--- config.mk ---
export PLATFORM = asap7
export DESIGN_NAME = dot_product_unit_flat
export DESIGN_NICKNAME = d
export VERILOG_FILES = /design/src/rtl/dot_product_unit_if.sv /design/src/rtl/dot_product_unit.sv /design/src/flat_wrapper.sv
export SDC_FILE = /design/constraint.sdc
export NUM_CORES = 1
export LEC_CHECK = 0
export BUFFER_PORTS_ARGS = -buffer_cell BUFx2_ASAP7_75t_R
export CAP_MARGIN = 20
export CORE_UTILIZATION = 55
export CORNER = TC
export DETAILED_ROUTE_END_ITERATION = 6
export GPL_TIMING_DRIVEN = 1
export HOLD_SLACK_MARGIN = 6.0
export PLACE_DENSITY = 0.86
export SLEW_MARGIN = 15
export SYNTH_ARGS = -nofsm -noshare
export SYNTH_HDL_FRONTEND = slang
export SYNTH_SLANG_ARGS = --single-unit
--- constraint.sdc ---
# times in ps, capacitances in fF
create_clock -name clk -period 1300 [get_ports clk]
set_input_delay 260 -clock clk [delete_from_list [all_inputs] [get_ports clk]]
set_output_delay 260 -clock clk [all_outputs]
set_load 1 [all_outputs]
--- src/rtl/dot_product_unit_if.sv ---
// Memory-read and result bus between dot_product_unit and its neighbours.
// The slave side is the dot product unit; the master side is the controller, memory and mem_writer.
interface dot_product_unit_if #(
    parameter int DATA_WIDTH   = 8,
    parameter int VECTOR_WIDTH = 4,
    parameter int ADDR_WIDTH   = 4,
    parameter int RESULT_WIDTH = 2*DATA_WIDTH + $clog2(VECTOR_WIDTH)
) ();
    logic                    start;
    logic [ADDR_WIDTH-1:0]   base_addr_a;
    logic [ADDR_WIDTH-1:0]   base_addr_b;
    logic                    read_en;
    logic [ADDR_WIDTH-1:0]   read_address;
    logic [DATA_WIDTH-1:0]   read_data;
    logic [RESULT_WIDTH-1:0] dot_product_result;
    logic                    result_valid;
    logic                    processing_done;
    logic                    busy;

    modport slave (
        input  start, base_addr_a, base_addr_b, read_data,
        output read_en, read_address, dot_product_result, result_valid, processing_done, busy
    );

    modport master (
        output start, base_addr_a, base_addr_b, read_data,
        input  read_en, read_address, dot_product_result, result_valid, processing_done, busy
    );
endinterface

--- src/rtl/dot_product_unit.sv ---
// One-shot sequencer: fetches A[i]/B[i] alternately from a registered-read memory,
// multiply-accumulates them and presents the dot product to mem_writer.
module dot_product_unit #(
    parameter int DATA_WIDTH   = 8,
    parameter int VECTOR_WIDTH = 4,
    parameter int ADDR_WIDTH   = 4,
    parameter int RESULT_WIDTH = 2*DATA_WIDTH + $clog2(VECTOR_WIDTH)
) (
    input logic               clk,
    input logic               rst_n,
    dot_product_unit_if.slave bus
);
    localparam int CNT_WIDTH = $clog2(2*VECTOR_WIDTH);
    localparam logic [CNT_WIDTH-1:0] LAST_READ = CNT_WIDTH'(2*VECTOR_WIDTH - 1);

    typedef enum logic [2:0] {IDLE, FETCH, DRAIN, RESULT, DONE} state_t;

    state_t                  state, state_next;
    logic [CNT_WIDTH-1:0]    cnt;
    logic [ADDR_WIDTH-1:0]   base_a, base_b;
    logic [DATA_WIDTH-1:0]   a_reg;
    logic [RESULT_WIDTH-1:0] acc, acc_next, result;
    logic [2*DATA_WIDTH-1:0] prod;
    logic [ADDR_WIDTH-1:0]   fetch_addr, elem_idx;
    logic                    pend_valid, pend_is_b;

    // NOTE: sequential state is updated with non-blocking assignments so every
    // register samples pre-edge values regardless of process evaluation order.
    always_ff @(posedge clk) begin
        if (!rst_n) state <= IDLE;
        else        state <= state_next;
    end

    // NOTE: defaulting state_next before the case keeps this block purely
    // combinational; a missing default path would infer a latch.
    always_comb begin
        state_next = state;
        case (state)
            IDLE:    if (bus.start) state_next = FETCH;
            FETCH:   if (cnt == LAST_READ) state_next = DRAIN;
            DRAIN:   state_next = RESULT;
            RESULT:  state_next = DONE;
            DONE:    state_next = IDLE;
            default: state_next = IDLE;
        endcase
    end

    // Even counts address A[i], odd counts address B[i]; wrap is modulo 2^ADDR_WIDTH.
    assign elem_idx   = ADDR_WIDTH'(cnt >> 1);
    assign fetch_addr = cnt[0] ? (base_b + elem_idx) : (base_a + elem_idx);

    always_comb begin
        bus.read_en         = (state == FETCH);
        bus.read_address    = (state == FETCH) ? fetch_addr : '0;
        bus.result_valid    = (state == RESULT);
        bus.processing_done = (state == DONE);
        bus.busy            = (state != IDLE);
    end

    assign bus.dot_product_result = result;

    assign prod     = (2*DATA_WIDTH)'(a_reg) * (2*DATA_WIDTH)'(bus.read_data);
    assign acc_next = acc + RESULT_WIDTH'(prod);

    // Datapath: the pend_* pair tracks which element the memory returns this cycle.
    always_ff @(posedge clk) begin
        if (!rst_n) begin
            cnt        <= '0;
            base_a     <= '0;
            base_b     <= '0;
            a_reg      <= '0;
            acc        <= '0;
            result     <= '0;
            pend_valid <= 1'b0;
            pend_is_b  <= 1'b0;
        end else begin
            pend_valid <= (state == FETCH);
            pend_is_b  <= cnt[0];

            if (state == IDLE && bus.start) begin
                base_a <= bus.base_addr_a;
                base_b <= bus.base_addr_b;
                acc    <= '0;
                cnt    <= '0;
            end else if (state == FETCH) begin
                cnt <= cnt + 1'b1;
            end

            if (pend_valid) begin
                if (pend_is_b) acc   <= acc_next;
                else           a_reg <= bus.read_data;
            end

            // The last B element lands during DRAIN, so the result takes the updated sum.
            if (state == DRAIN) result <= acc_next;
        end
    end
endmodule
--- src/flat_wrapper.sv ---
// flat-port wrapper written by rule: the top's interface ports become plain ports
module dot_product_unit_flat 
#(
    parameter int DATA_WIDTH   = 8,
    parameter int VECTOR_WIDTH = 4,
    parameter int ADDR_WIDTH   = 4,
    parameter int RESULT_WIDTH = 2*DATA_WIDTH + $clog2(VECTOR_WIDTH)
)
  (clk, rst_n, bus_start, bus_base_addr_a, bus_base_addr_b, bus_read_data, bus_read_en, bus_read_address, bus_dot_product_result, bus_result_valid, bus_processing_done, bus_busy);
  dot_product_unit_if #(.DATA_WIDTH(DATA_WIDTH), .VECTOR_WIDTH(VECTOR_WIDTH), .ADDR_WIDTH(ADDR_WIDTH), .RESULT_WIDTH(RESULT_WIDTH)) bus_i ();
  input logic clk;
  input logic rst_n;
  input wire logic [$bits(bus_i.start)-1:0] bus_start;
  input wire logic [$bits(bus_i.base_addr_a)-1:0] bus_base_addr_a;
  input wire logic [$bits(bus_i.base_addr_b)-1:0] bus_base_addr_b;
  input wire logic [$bits(bus_i.read_data)-1:0] bus_read_data;
  output wire logic [$bits(bus_i.read_en)-1:0] bus_read_en;
  output wire logic [$bits(bus_i.read_address)-1:0] bus_read_address;
  output wire logic [$bits(bus_i.dot_product_result)-1:0] bus_dot_product_result;
  output wire logic [$bits(bus_i.result_valid)-1:0] bus_result_valid;
  output wire logic [$bits(bus_i.processing_done)-1:0] bus_processing_done;
  output wire logic [$bits(bus_i.busy)-1:0] bus_busy;
  assign bus_i.start = bus_start;
  assign bus_i.base_addr_a = bus_base_addr_a;
  assign bus_i.base_addr_b = bus_base_addr_b;
  assign bus_i.read_data = bus_read_data;
  assign bus_read_en = bus_i.read_en;
  assign bus_read_address = bus_i.read_address;
  assign bus_dot_product_result = bus_i.dot_product_result;
  assign bus_result_valid = bus_i.result_valid;
  assign bus_processing_done = bus_i.processing_done;
  assign bus_busy = bus_i.busy;
  dot_product_unit #(.DATA_WIDTH(DATA_WIDTH), .VECTOR_WIDTH(VECTOR_WIDTH), .ADDR_WIDTH(ADDR_WIDTH), .RESULT_WIDTH(RESULT_WIDTH)) u_core (.clk(clk), .rst_n(rst_n), .bus(bus_i));
endmodule
==> results of run 1 <==
-- stage by stage --
step,instances,worst slack (ps),power [mW]
2_1_floorplan,634,431,0.0968
3_3_place_gp,731,402,0.0999
3_5_place_dp,731,387,0.100
4_1_cts,747,452,0.157
5_1_grt,747,427,0.160
6_report,747,447,0.156
-- path summary, 6_finish.rpt --
kind	to	cells past startpoint
max	u_core.acc[17]$_SDFF_PN0_	17
min	u_core.bus.dot_product_result[1]$_SDFFE_PN0P_	1
max reg2reg	u_core.acc[17]$_SDFF_PN0_	19
min reg2reg	u_core.bus.dot_product_result[1]$_SDFFE_PN0P_	1
-- power groups by stage --
stage	clock, mW	sequential (mW)	combinational (mW)
after floorplan	0	0.0593	0.0375
after global placement	0	0.0598	0.0401
after detailed placement	0	0.0598	0.0407
after CTS	0.0582	0.0575	0.0408
after global routing	0.0599	0.0576	0.0427
final	0.0580	0.0575	0.0406
-- worst max-delay path, stage by stage --
cell,delay (ps)
BUFx2,33
NAND2x1,31
FAx1,64
FAx1,51
INVx1,23
FAx1,40
INVx1,19
FAx1,77
INVx1,26
FAx1,32
MAJx2,36
MAJx2,32
OR4x1,45
AO32x1,41
AO221x2,45
AND4x1,21
OR3x1,28
-- per-layer routing --
layer / share of wire / track usage / vias up
M7: 0 / 0 / -
M6: 0 / 0 / 0
M5: 0.030 / 0.0238 / 0
M4: 0.075 / 0.0203 / 41
M3: 0.56 / 0.203 / 261
M2: 0.33 / 0.180 / 2855
M1: - / - / 1960
-- cell usage after synthesis (8+ instances only) --
cell	count	area (um^2)
NAND2x1	58	5.07
XOR2x2	16	2.57
NOR2x1	21	1.84
FAx1	49	10.0
OA21x2	16	1.63
INVx1	103	4.51
AOI21x1	8	0.933
BUFx2	29	2.11
DFFHQNx1	60	17.5
AND2x2	56	4.90
AND3x1	13	1.14
XNOR2x2	31	4.97
OA211x2	37	4.32
OR2x2	14	1.22
AO21x1	33	2.89
AND4x1	8	0.816
OR3x1	29	2.54
MAJx2	17	2.23
-- cells by family (layout without fill, tap and decap cells) --
logic type | Yosys count | count (layout) | share of synthesized area
AND/OR/NAND/NOR | 209 | 209 | 0.248
buffers and inverters | 138 | 165 | 0.0953
AO/OA/AOI/OAI | 110 | 110 | 0.159
adder cells (fa/ha/maj) | 66 | 66 | 0.161
flip-flops | 60 | 60 | 0.230
XOR/XNOR | 51 | 51 | 0.108
-- cell type report --
type                       instances  area share
tap                               86      0.0307
multi-input combinational        436       0.629
timing repair buffer              44      0.0392
clock buffer                      14      0.0284
clock inverter                     2     0.00214
inverter                         105      0.0569
sequential                        60       0.214
==> results.md, run 1 <==
* Status: finished clean
* Final worst path period share at 0.656
* Syn_nets at 702
* DRT Pass-1 Iters at 4
* Clock-pin slew on the worst setup and hold paths at 22 ps
* Worst Setup Start Kind: primary input
* Multi-input logic area at 51.4 um^2
* Total die area at 190 um^2
* Cts repair resizes at 0
* CP Class: in2reg
* Residual DRC at 0
* DRT iter0 DRCs at 103
* Vias per inst at 6.85
* Crit path from: bus_read_data[1]
* Power Density at 1910 nW/um^2
* Hold Crit Class: reg2reg
* Commonest non-fill, non-tap cell in the layout: INVx1
* Switching power at 0.0458 mW
* Synthesized area at 76.2 um^2
* CP Max Fanout at 13
* VDD IR-drop max at 697 uV
* Post-Route WL at 1320 um
* Post-CTS Hold Fix Bufs at 0
* Hold wc startpoint: u_core.bus.dot_product_result[1]$_SDFFE_PN0P_
* Ys flop type: DFFHQNx1
* Core Util, Final at 0.601
* CP Capture Type: register
* Initial core utilization at 0.560
* Die H at 13.8 um
* Max Fclk at 1170 MHz
* CTS buffer count at 9
* Setup violators final at 0
* Bufs on Longest Clock Path at 2
* #FFs+latches synth at 60
* Total grt overflow at 0
* Leak at 79.7 nW
* Final Hold Vio Count at 0
* Antenna-violating nets left at 0
* WL M4 at 99 um
* Via count at 5117
* Skew final at 3.97 ps
* Final net count at 724
* Setup_tns at 0 ps
* Max-slew headroom at 0.402
* Flop-to-flop setup slack at 585 ps
* Insertion delay to the later sink of the worst-skew pair at 64 ps
* H-tree levels at 3
* RSZ-0062 raised after global routing: false
* Routed wl M3 at 741 um
* Worst Path Arrival at 910 ps
* Fillers at 644
* Sw Ratio at 0.293
* CTS Sinks at 60
* Vias in the first global route at 5104
* Share of layout cells above drive strength 1 at 0.383
* Worst EP required at 1357 ps
* Minimum clock period at 853 ps
* Comb power frac at 0.260
* CTS tree: built
* Actual slew at the worst max-slew pin at 191 ps
* IO Pins at 45
* Die X at 13.8 um
* # port buffers at 44
* Hold WS at 58.9 ps
* Final instance area at 81.8 um^2
* Routed length per instance at 1.76 um
* Post-CTS setup buffers at 0
* Sequential power share at 0.368
* Clock Power Share at 0.371
* Synth unique cells at 36
* Area of the core at 136 um^2
* Ant diodes at 0
* YS warnings at 1
* HPWL after DPL at 1060 um
* Register area share after synthesis at 0.230
* Internal power at 0.110 mW
* Placed Area at 79.3 um^2
* Max cap viols at 0
* Async SR Flop Fraction at 0
* Sequential Area at 17.5 um^2
* Most frequent cells in the layout: INVx1, DFFHQNx1, NAND2x1
* Synthesis-to-finish area growth at 7.35%
* Pin count of the biggest net entering global routing at 51
* Routability cong. at 0.541
* Post-Synthesis Cells at 634
* Slew Limit Fails at 0
* Worst r2r src: u_core.a_reg[4]$_SDFFE_PN0P_
* CTS root buffer: BUFx4
* Std-Cell Rows at 43
* First-pass GRT wire length at 2230 um
* GRT Util Overall at 0.0885
* Avg Synthesized Cell Area at 0.120 um^2
* M2 WL at 435 um
Power figures use the tool's default switching activity.
==> run 2: changes to the inputs <==
- PLACE_DENSITY: 0.86 -> 0.89
- clock period: 1300 -> 738 ps (I/O delays scaled with it)
==> run 2 against run 1 <==
Net effect: sequential share of layout area is 0.97 points lower; non-clock buffer count increased by 38; sequential cell count is the same; sequential power up 76%; clock-buffer cell count increased by 1; clock skew rose by 0.24 ps; wire length is 14% higher; critical endpoint unchanged; die area stayed put; largest cell class unchanged.
==> results.md, run 2 (synthesis gave the netlist of run 1 again) <==
* Status: finished clean
* Fillers at 567 (-12%)
* CTS tree: built
* CP Max Fanout at 10 (-3)
* First-pass GRT wire length at 2480 um (+11%)
* Most frequent cells in the layout: INVx1, DFFHQNx1, AND2x2, NAND2x1, FAx1
* IO Pins at 45 (unchanged)
* Hold path depth at 1 (unchanged)
* Final worst path period share at 0.970
* Minimum clock period at 716 ps
* Post-Route WL at 1500 um (+14%)
* Total die area at 190 um^2 (unchanged)
* Hold WS at 59.2 ps (+0.253 ps)
* Ant diodes at 0 (unchanged)
* DRT iter0 DRCs at 165 (+60%)
* Share of layout cells above drive strength 1 at 0.419 (+0.0364)
* Skew final at 4.21 ps (+0.242 ps)
* Max Fclk at 1400 MHz
* Worst Path Arrival at 774 ps (-136 ps)
* Hold EP: u_core.bus.dot_product_result[1]$_SDFFE_PN0P_
* Reg2reg end: u_core.acc[17]$_SDFF_PN0_
* # port buffers at 44 (unchanged)
* Routed wl M3 at 870 um (+17%)
* GRT Util Overall at 0.0994 (+0.0108)
* CTS root buffer: BUFx4
* Leak at 86.6 nW (+8.7%)
* Synthesis-to-finish area growth at 12.4%
* Worst EP required at 796 ps (-561 ps)
* HPWL after DPL at 1160 um (+9.6%)
* Vias per inst at 7.03 (+2.6%)
* Routed length per instance at 1.92 um (+8.8%)
* DRT Pass-1 Iters at 4 (unchanged)
* Worst Setup Start Kind: primary input
* Clock-pin slew on the worst setup and hold paths at 23 ps (about the same)
* Residual DRC at 0 (unchanged)
* Routability cong. at 0.557 (+3.0%)
* Max-slew headroom at 0.370 (-0.0318)
* Die X at 13.8 um (unchanged)
* Inst Count DP at 764 (+4.5%)
* H-tree levels at 3 (unchanged)
* Worst r2r src: u_core.a_reg[4]$_SDFFE_PN0P_
* M2 WL at 471 um (+8.3%)
* Pin count of the biggest net entering global routing at 51 (unchanged)
* CTS buffer count at 9 (unchanged)
* Initial core utilization at 0.560 (unchanged)
* Post-CTS Hold Fix Bufs at 0 (unchanged)
* Flop-to-flop setup slack at 28 ps (-557 ps)
* Final Hold Vio Count at 0 (unchanged)
* Bufs on Longest Clock Path at 2 (unchanged)
* Hold wc startpoint: u_core.bus.dot_product_result[1]$_SDFFE_PN0P_
* Top Layer Used: M5
* Final net count at 762 (+5.2%)
* Die H at 13.8 um (unchanged)
* Antenna-violating nets left at 0 (unchanged)
* Commonest non-fill, non-tap cell in the layout: INVx1
* Setup violators final at 0 (unchanged)
* Via count at 5515 (+7.8%)
* Actual slew at the worst max-slew pin at 202 ps (+10.2 ps)
* Area of the core at 136 um^2 (unchanged)
* Reg2reg path depth at 19 (unchanged)
* VDD IR-drop max at 1630 uV (+130%)
* Core Util, Final at 0.630 (+0.0285)
* Std-Cell Rows at 43 (unchanged)
* Max cap viols at 0 (unchanged)
* Insertion delay to the later sink of the worst-skew pair at 64 ps (about the same)
* Power Density at 3510 nW/um^2 (+84%)
* Hold Crit Class: reg2reg
* Final Instance Count excl. Fillers at 785 (+5.1%)
* WL M4 at 115 um (+16%)
* Vias in the first global route at 5477 (+7.3%)
* Slew Limit Fails at 0 (unchanged)
* Total grt overflow at 0 (unchanged)
* CTS Sinks at 60 (unchanged)
* CP Class: in2reg
* CP Capture Type: register
[run 2: worst max-delay path by stage]
stage | end | start | depth (start not counted)
3_3_place_gp | u_core.bus.dot_product_result[17]$_SDFFE_PN0P_ | bus_read_data[1] | 18
2_1_floorplan | u_core.acc[17]$_SDFF_PN0_ | bus_read_data[0] | 17
5_1_grt | u_core.acc[17]$_SDFF_PN0_ | bus_read_data[1] | 19
3_5_place_dp | u_core.acc[17]$_SDFF_PN0_ | bus_read_data[1] | 18
6_report | u_core.acc[17]$_SDFF_PN0_ | bus_read_data[0] | 19
4_1_cts | u_core.acc[17]$_SDFF_PN0_ | bus_read_data[0] | 19
[run 2: final cells by class]
cell class                 count  area (um^2)  area share
tap                           86         2.51      0.0293
multi-input combinational    436         51.5       0.602
sequential                    60         17.5       0.204
inverter                     105         4.65      0.0543
clock buffer                  15         2.81      0.0329
timing repair buffer          82         6.55      0.0764
clock inverter                 1        0.102     0.00119
[run 2: metal layers]
metal / track usage / vias to the layer above
M1: - / 2034
M2: 0.193 / 3084
M3: 0.234 / 336
M4: 0.0222 / 61
M5: 0.0292 / 0
M6: 0 / 0
M7: 0 / -
[run 2: timing repair]
item                       4_1_cts  5_1_grt
setup endpoints to repair        2        5
gates cloned                     0        0
setup buffers                    1        4
pin swaps                        1       10
resized for setup                0        1
[run 2: power by group]
part / leakage, nW / switching, mW / internal, mW / total [mW]
logic: 69.2 / 0.0431 / 0.0374 / 0.0806
registers: 13.2 / 0.00238 / 0.0989 / 0.101
clock network: 4.20 / 0.0397 / 0.0790 / 0.119
[run 2: critical path, cell delays in order]
cell,delay [ps]
BUFx3,24
NAND2x1,21
FAx1,54
INVx1,23
FAx1,57
XNOR2x2,47
XOR2x2,38
FAx1,20
INVx1,20
FAx1,26
INVx1,20
FAx1,28
MAJx2,39
MAJx2,30
OR4x1,42
AO32x1,38
AO221x2,46
AND4x1,22
OR3x1,29
[run 2: through the flow]
stage / cell area, um^2 / TNS (ps) / setup slack (ps) / power, mW
floorplan: 76.7 / -13.7 / -6.94 / 0.171
finish: 85.6 / 0 / 22.0 / 0.301
CTS: 85.3 / 0 / 6.05 / 0.301
global placement: 82.3 / -202 / -38.2 / 0.183
detailed placement: 82.3 / -481 / -70.3 / 0.185
global route: 85.6 / -0.255 / -0.255 / 0.308
==> run 3: changes to the inputs <==
- CTS_BUF_LIST: unset -> BUFx8_ASAP7_75t_R
==> run 3 against run 2 <==
Net effect: core utilization is 0.41 points lower; highest routed layer unchanged; die area unchanged; worst hold slack about the same.
==> results.md, run 3 (synthesis gave the netlist of run 1 again) <==
* Actual slew at the worst max-slew pin at 200 ps (-1.16 ps)
* Synthesis-to-finish area growth at 11.7%
* Most frequent cells in the layout: INVx1, DFFHQNx1, AND2x2, NAND2x1, FAx1
* CP Class: in2reg
* Post-Route WL at 1520 um (+1.3%)
* Reg2reg end: u_core.acc[17]$_SDFF_PN0_
* Hold WS at 59.1 ps (-0.0278 ps)
* Slew Limit Fails at 0 (unchanged)
* Antenna-violating nets left at 0 (unchanged)
* Routed length per instance at 1.94 um (+1.0%)
* CTS Sinks at 60 (unchanged)
* Pin count of the biggest net entering global routing at 51 (unchanged)
* Leak at 85.5 nW (-1.3%)
* Setup violators final at 0 (unchanged)
* Max-slew headroom at 0.373 (+0.00362)
* Vias per inst at 7.06 (+0.43%)
* Vias in the first global route at 5474 (-0.055%)
* Bufs on Longest Clock Path at 2 (unchanged)
* Worst Path Arrival at 775 ps (about the same)
* Share of layout cells above drive strength 1 at 0.418 (-0.00120)
* Max cap viols at 0 (unchanged)
* Die X at 13.8 um (unchanged)
* Core Util, Final at 0.625 (-0.00407)
* Final Hold Vio Count at 0 (unchanged)
* CP endpoint: u_core.acc[17]$_SDFF_PN0_
* First-pass GRT wire length at 2490 um (about the same)
* HPWL after DPL at 1160 um (unchanged)
* Worst Setup Start Kind: primary input
* Die H at 13.8 um (unchanged)
* Insertion delay to the later sink of the worst-skew pair at 54 ps (-10 ps)
* Worst r2r src: u_core.a_reg[4]$_SDFFE_PN0P_
* Ant diodes at 0 (unchanged)
* Total grt overflow at 0 (unchanged)
* Initial core utilization at 0.560 (unchanged)
* Flop-to-flop setup slack at 30 ps (+2 ps)
* Worst EP required at 785 ps (-12 ps)
* GR Layer Usage M4 at 0.0170 (-0.00518)
* Area of the core at 136 um^2 (unchanged)
* Commonest non-fill, non-tap cell in the layout: INVx1
* Routability cong. at 0.557 (unchanged)
* DRT Pass-1 Iters at 4 (unchanged)
* Fillers at 563 (-0.71%)
* Power Density at 3200 nW/um^2 (-8.9%)
* Clock-pin slew on the worst setup and hold paths at 15 ps (-7 ps)
* Max Fclk at 1370 MHz (-1.7%)
* Via count at 5553 (+0.69%)
* Pre-CTS setup slack at -70.3 ps (unchanged)
* Crit path from: bus_read_data[0]
* Hold Crit Class: reg2reg
* Final worst path period share at 0.987 (+0.0166)
* Inst Count DP at 764 (unchanged)
* IO Pins at 45 (unchanged)
* DRT iter0 DRCs at 132 (-20%)
* CP Max Fanout at 10 (unchanged)
* M2 GRT Util at 0.194 (+0.00107)
* GR peak layer: M3
* Final net count at 764 (+0.26%)
* # port buffers at 44 (unchanged)
* Final WS setup at 9.72 ps (-12.2 ps)
* GRT Util Overall at 0.0998 (+0.000469)
* VDD IR-drop max at 1230 uV (-25%)
* CTS root buffer: BUFx8
* CP Capture Type: register
* CTS tree: built
* Residual DRC at 0 (unchanged)
* Post-CTS Hold Fix Bufs at 0 (unchanged)
* CTS buffer count at 9 (unchanged)
* Final Instance Count excl. Fillers at 787 (+0.25%)
* Status: finished clean
* Tot Pwr at 0.272 mW (-9.5%)
* Final instance area at 85.1 um^2 (-0.65%)
* H-tree levels at 3 (unchanged)
* Placed Area at 82.3 um^2 (unchanged)
* Skew final at 3.24 ps (-0.977 ps)
* Setup_tns at 0 ps (unchanged)
* Std-Cell Rows at 43 (unchanged)
* Total die area at 190 um^2 (unchanged)
* Reg2reg path depth at 19 (unchanged)
* M3 Usage GRT at 0.233 (-0.000320)
* Minimum clock period at 728 ps (+12.2 ps)
## run 3: cell types whose count changed in the layout (fill, tap and decap cells not counted), sizes merged
cell  previous run  this run
BUF             97        93
INV            106       112
## run 3: final cells by class
type	instances	area (um^2)	area share
tap	86	2.51	0.0295
clock inverter	7	0.539	0.00634
clock buffer	9	1.57	0.0185
sequential	60	17.5	0.206
multi-input combinational	436	51.5	0.606
timing repair buffer	84	6.79	0.0798
inverter	105	4.65	0.0547
## run 3: timing repair
action                     CTS  global route
cloned                       0             0
gates resized for setup      1             2
setup buffers                1             6
setup endpoints to repair    5             7
pin swaps                    3            16
hold endpoints to repair     0             0
## run 3: power breakdown
| part | internal, mW | switching [mW] | leakage [nW] |
|---|---|---|---|
| Clock | 0.0452 | 0.0414 | 2.74 |
| Combinational | 0.0391 | 0.0440 | 69.5 |
| Sequential | 0.0999 | 0.00235 | 13.2 |
| Total | 0.184 | 0.0878 | 85.5 |
## run 3: critical path, stage by stage
cell and delay [ps]:
BUFx3 25, NAND2x1 25, FAx1 54, INVx1 21, FAx1 57, XNOR2x2 47
XOR2x2 38, FAx1 20, INVx1 20, FAx1 27, INVx1 22, FAx1 25
MAJx2 34, MAJx2 30, OR4x1 43, AO32x1 39, AO221x2 45, AND4x1 21
OR3x1 28
## run 3: how the worst min path moves through the flow
stage	startpoint	to	depth (start not counted)
2_1_floorplan	u_core.bus.dot_product_result[1]$_SDFFE_PN0P_	u_core.bus.dot_product_result[1]$_SDFFE_PN0P_	1
3_3_place_gp	u_core.bus.dot_product_result[1]$_SDFFE_PN0P_	u_core.bus.dot_product_result[1]$_SDFFE_PN0P_	1
3_5_place_dp	u_core.bus.dot_product_result[1]$_SDFFE_PN0P_	u_core.bus.dot_product_result[1]$_SDFFE_PN0P_	1
4_1_cts	u_core.bus.dot_product_result[1]$_SDFFE_PN0P_	u_core.bus.dot_product_result[1]$_SDFFE_PN0P_	1
5_1_grt	u_core.bus.dot_product_result[1]$_SDFFE_PN0P_	u_core.bus.dot_product_result[1]$_SDFFE_PN0P_	1
6_report	u_core.bus.dot_product_result[1]$_SDFFE_PN0P_	u_core.bus.dot_product_result[1]$_SDFFE_PN0P_	1
## run 3: layer usage
metal,vias to the layer above,part of all wire,wire (um)
M1,2041,-,-
M2,3116,0.31,477
M3,333,0.58,878
M4,63,0.072,110
M5,0,0.037,57
M6,0,0,0
M7,-,0,0
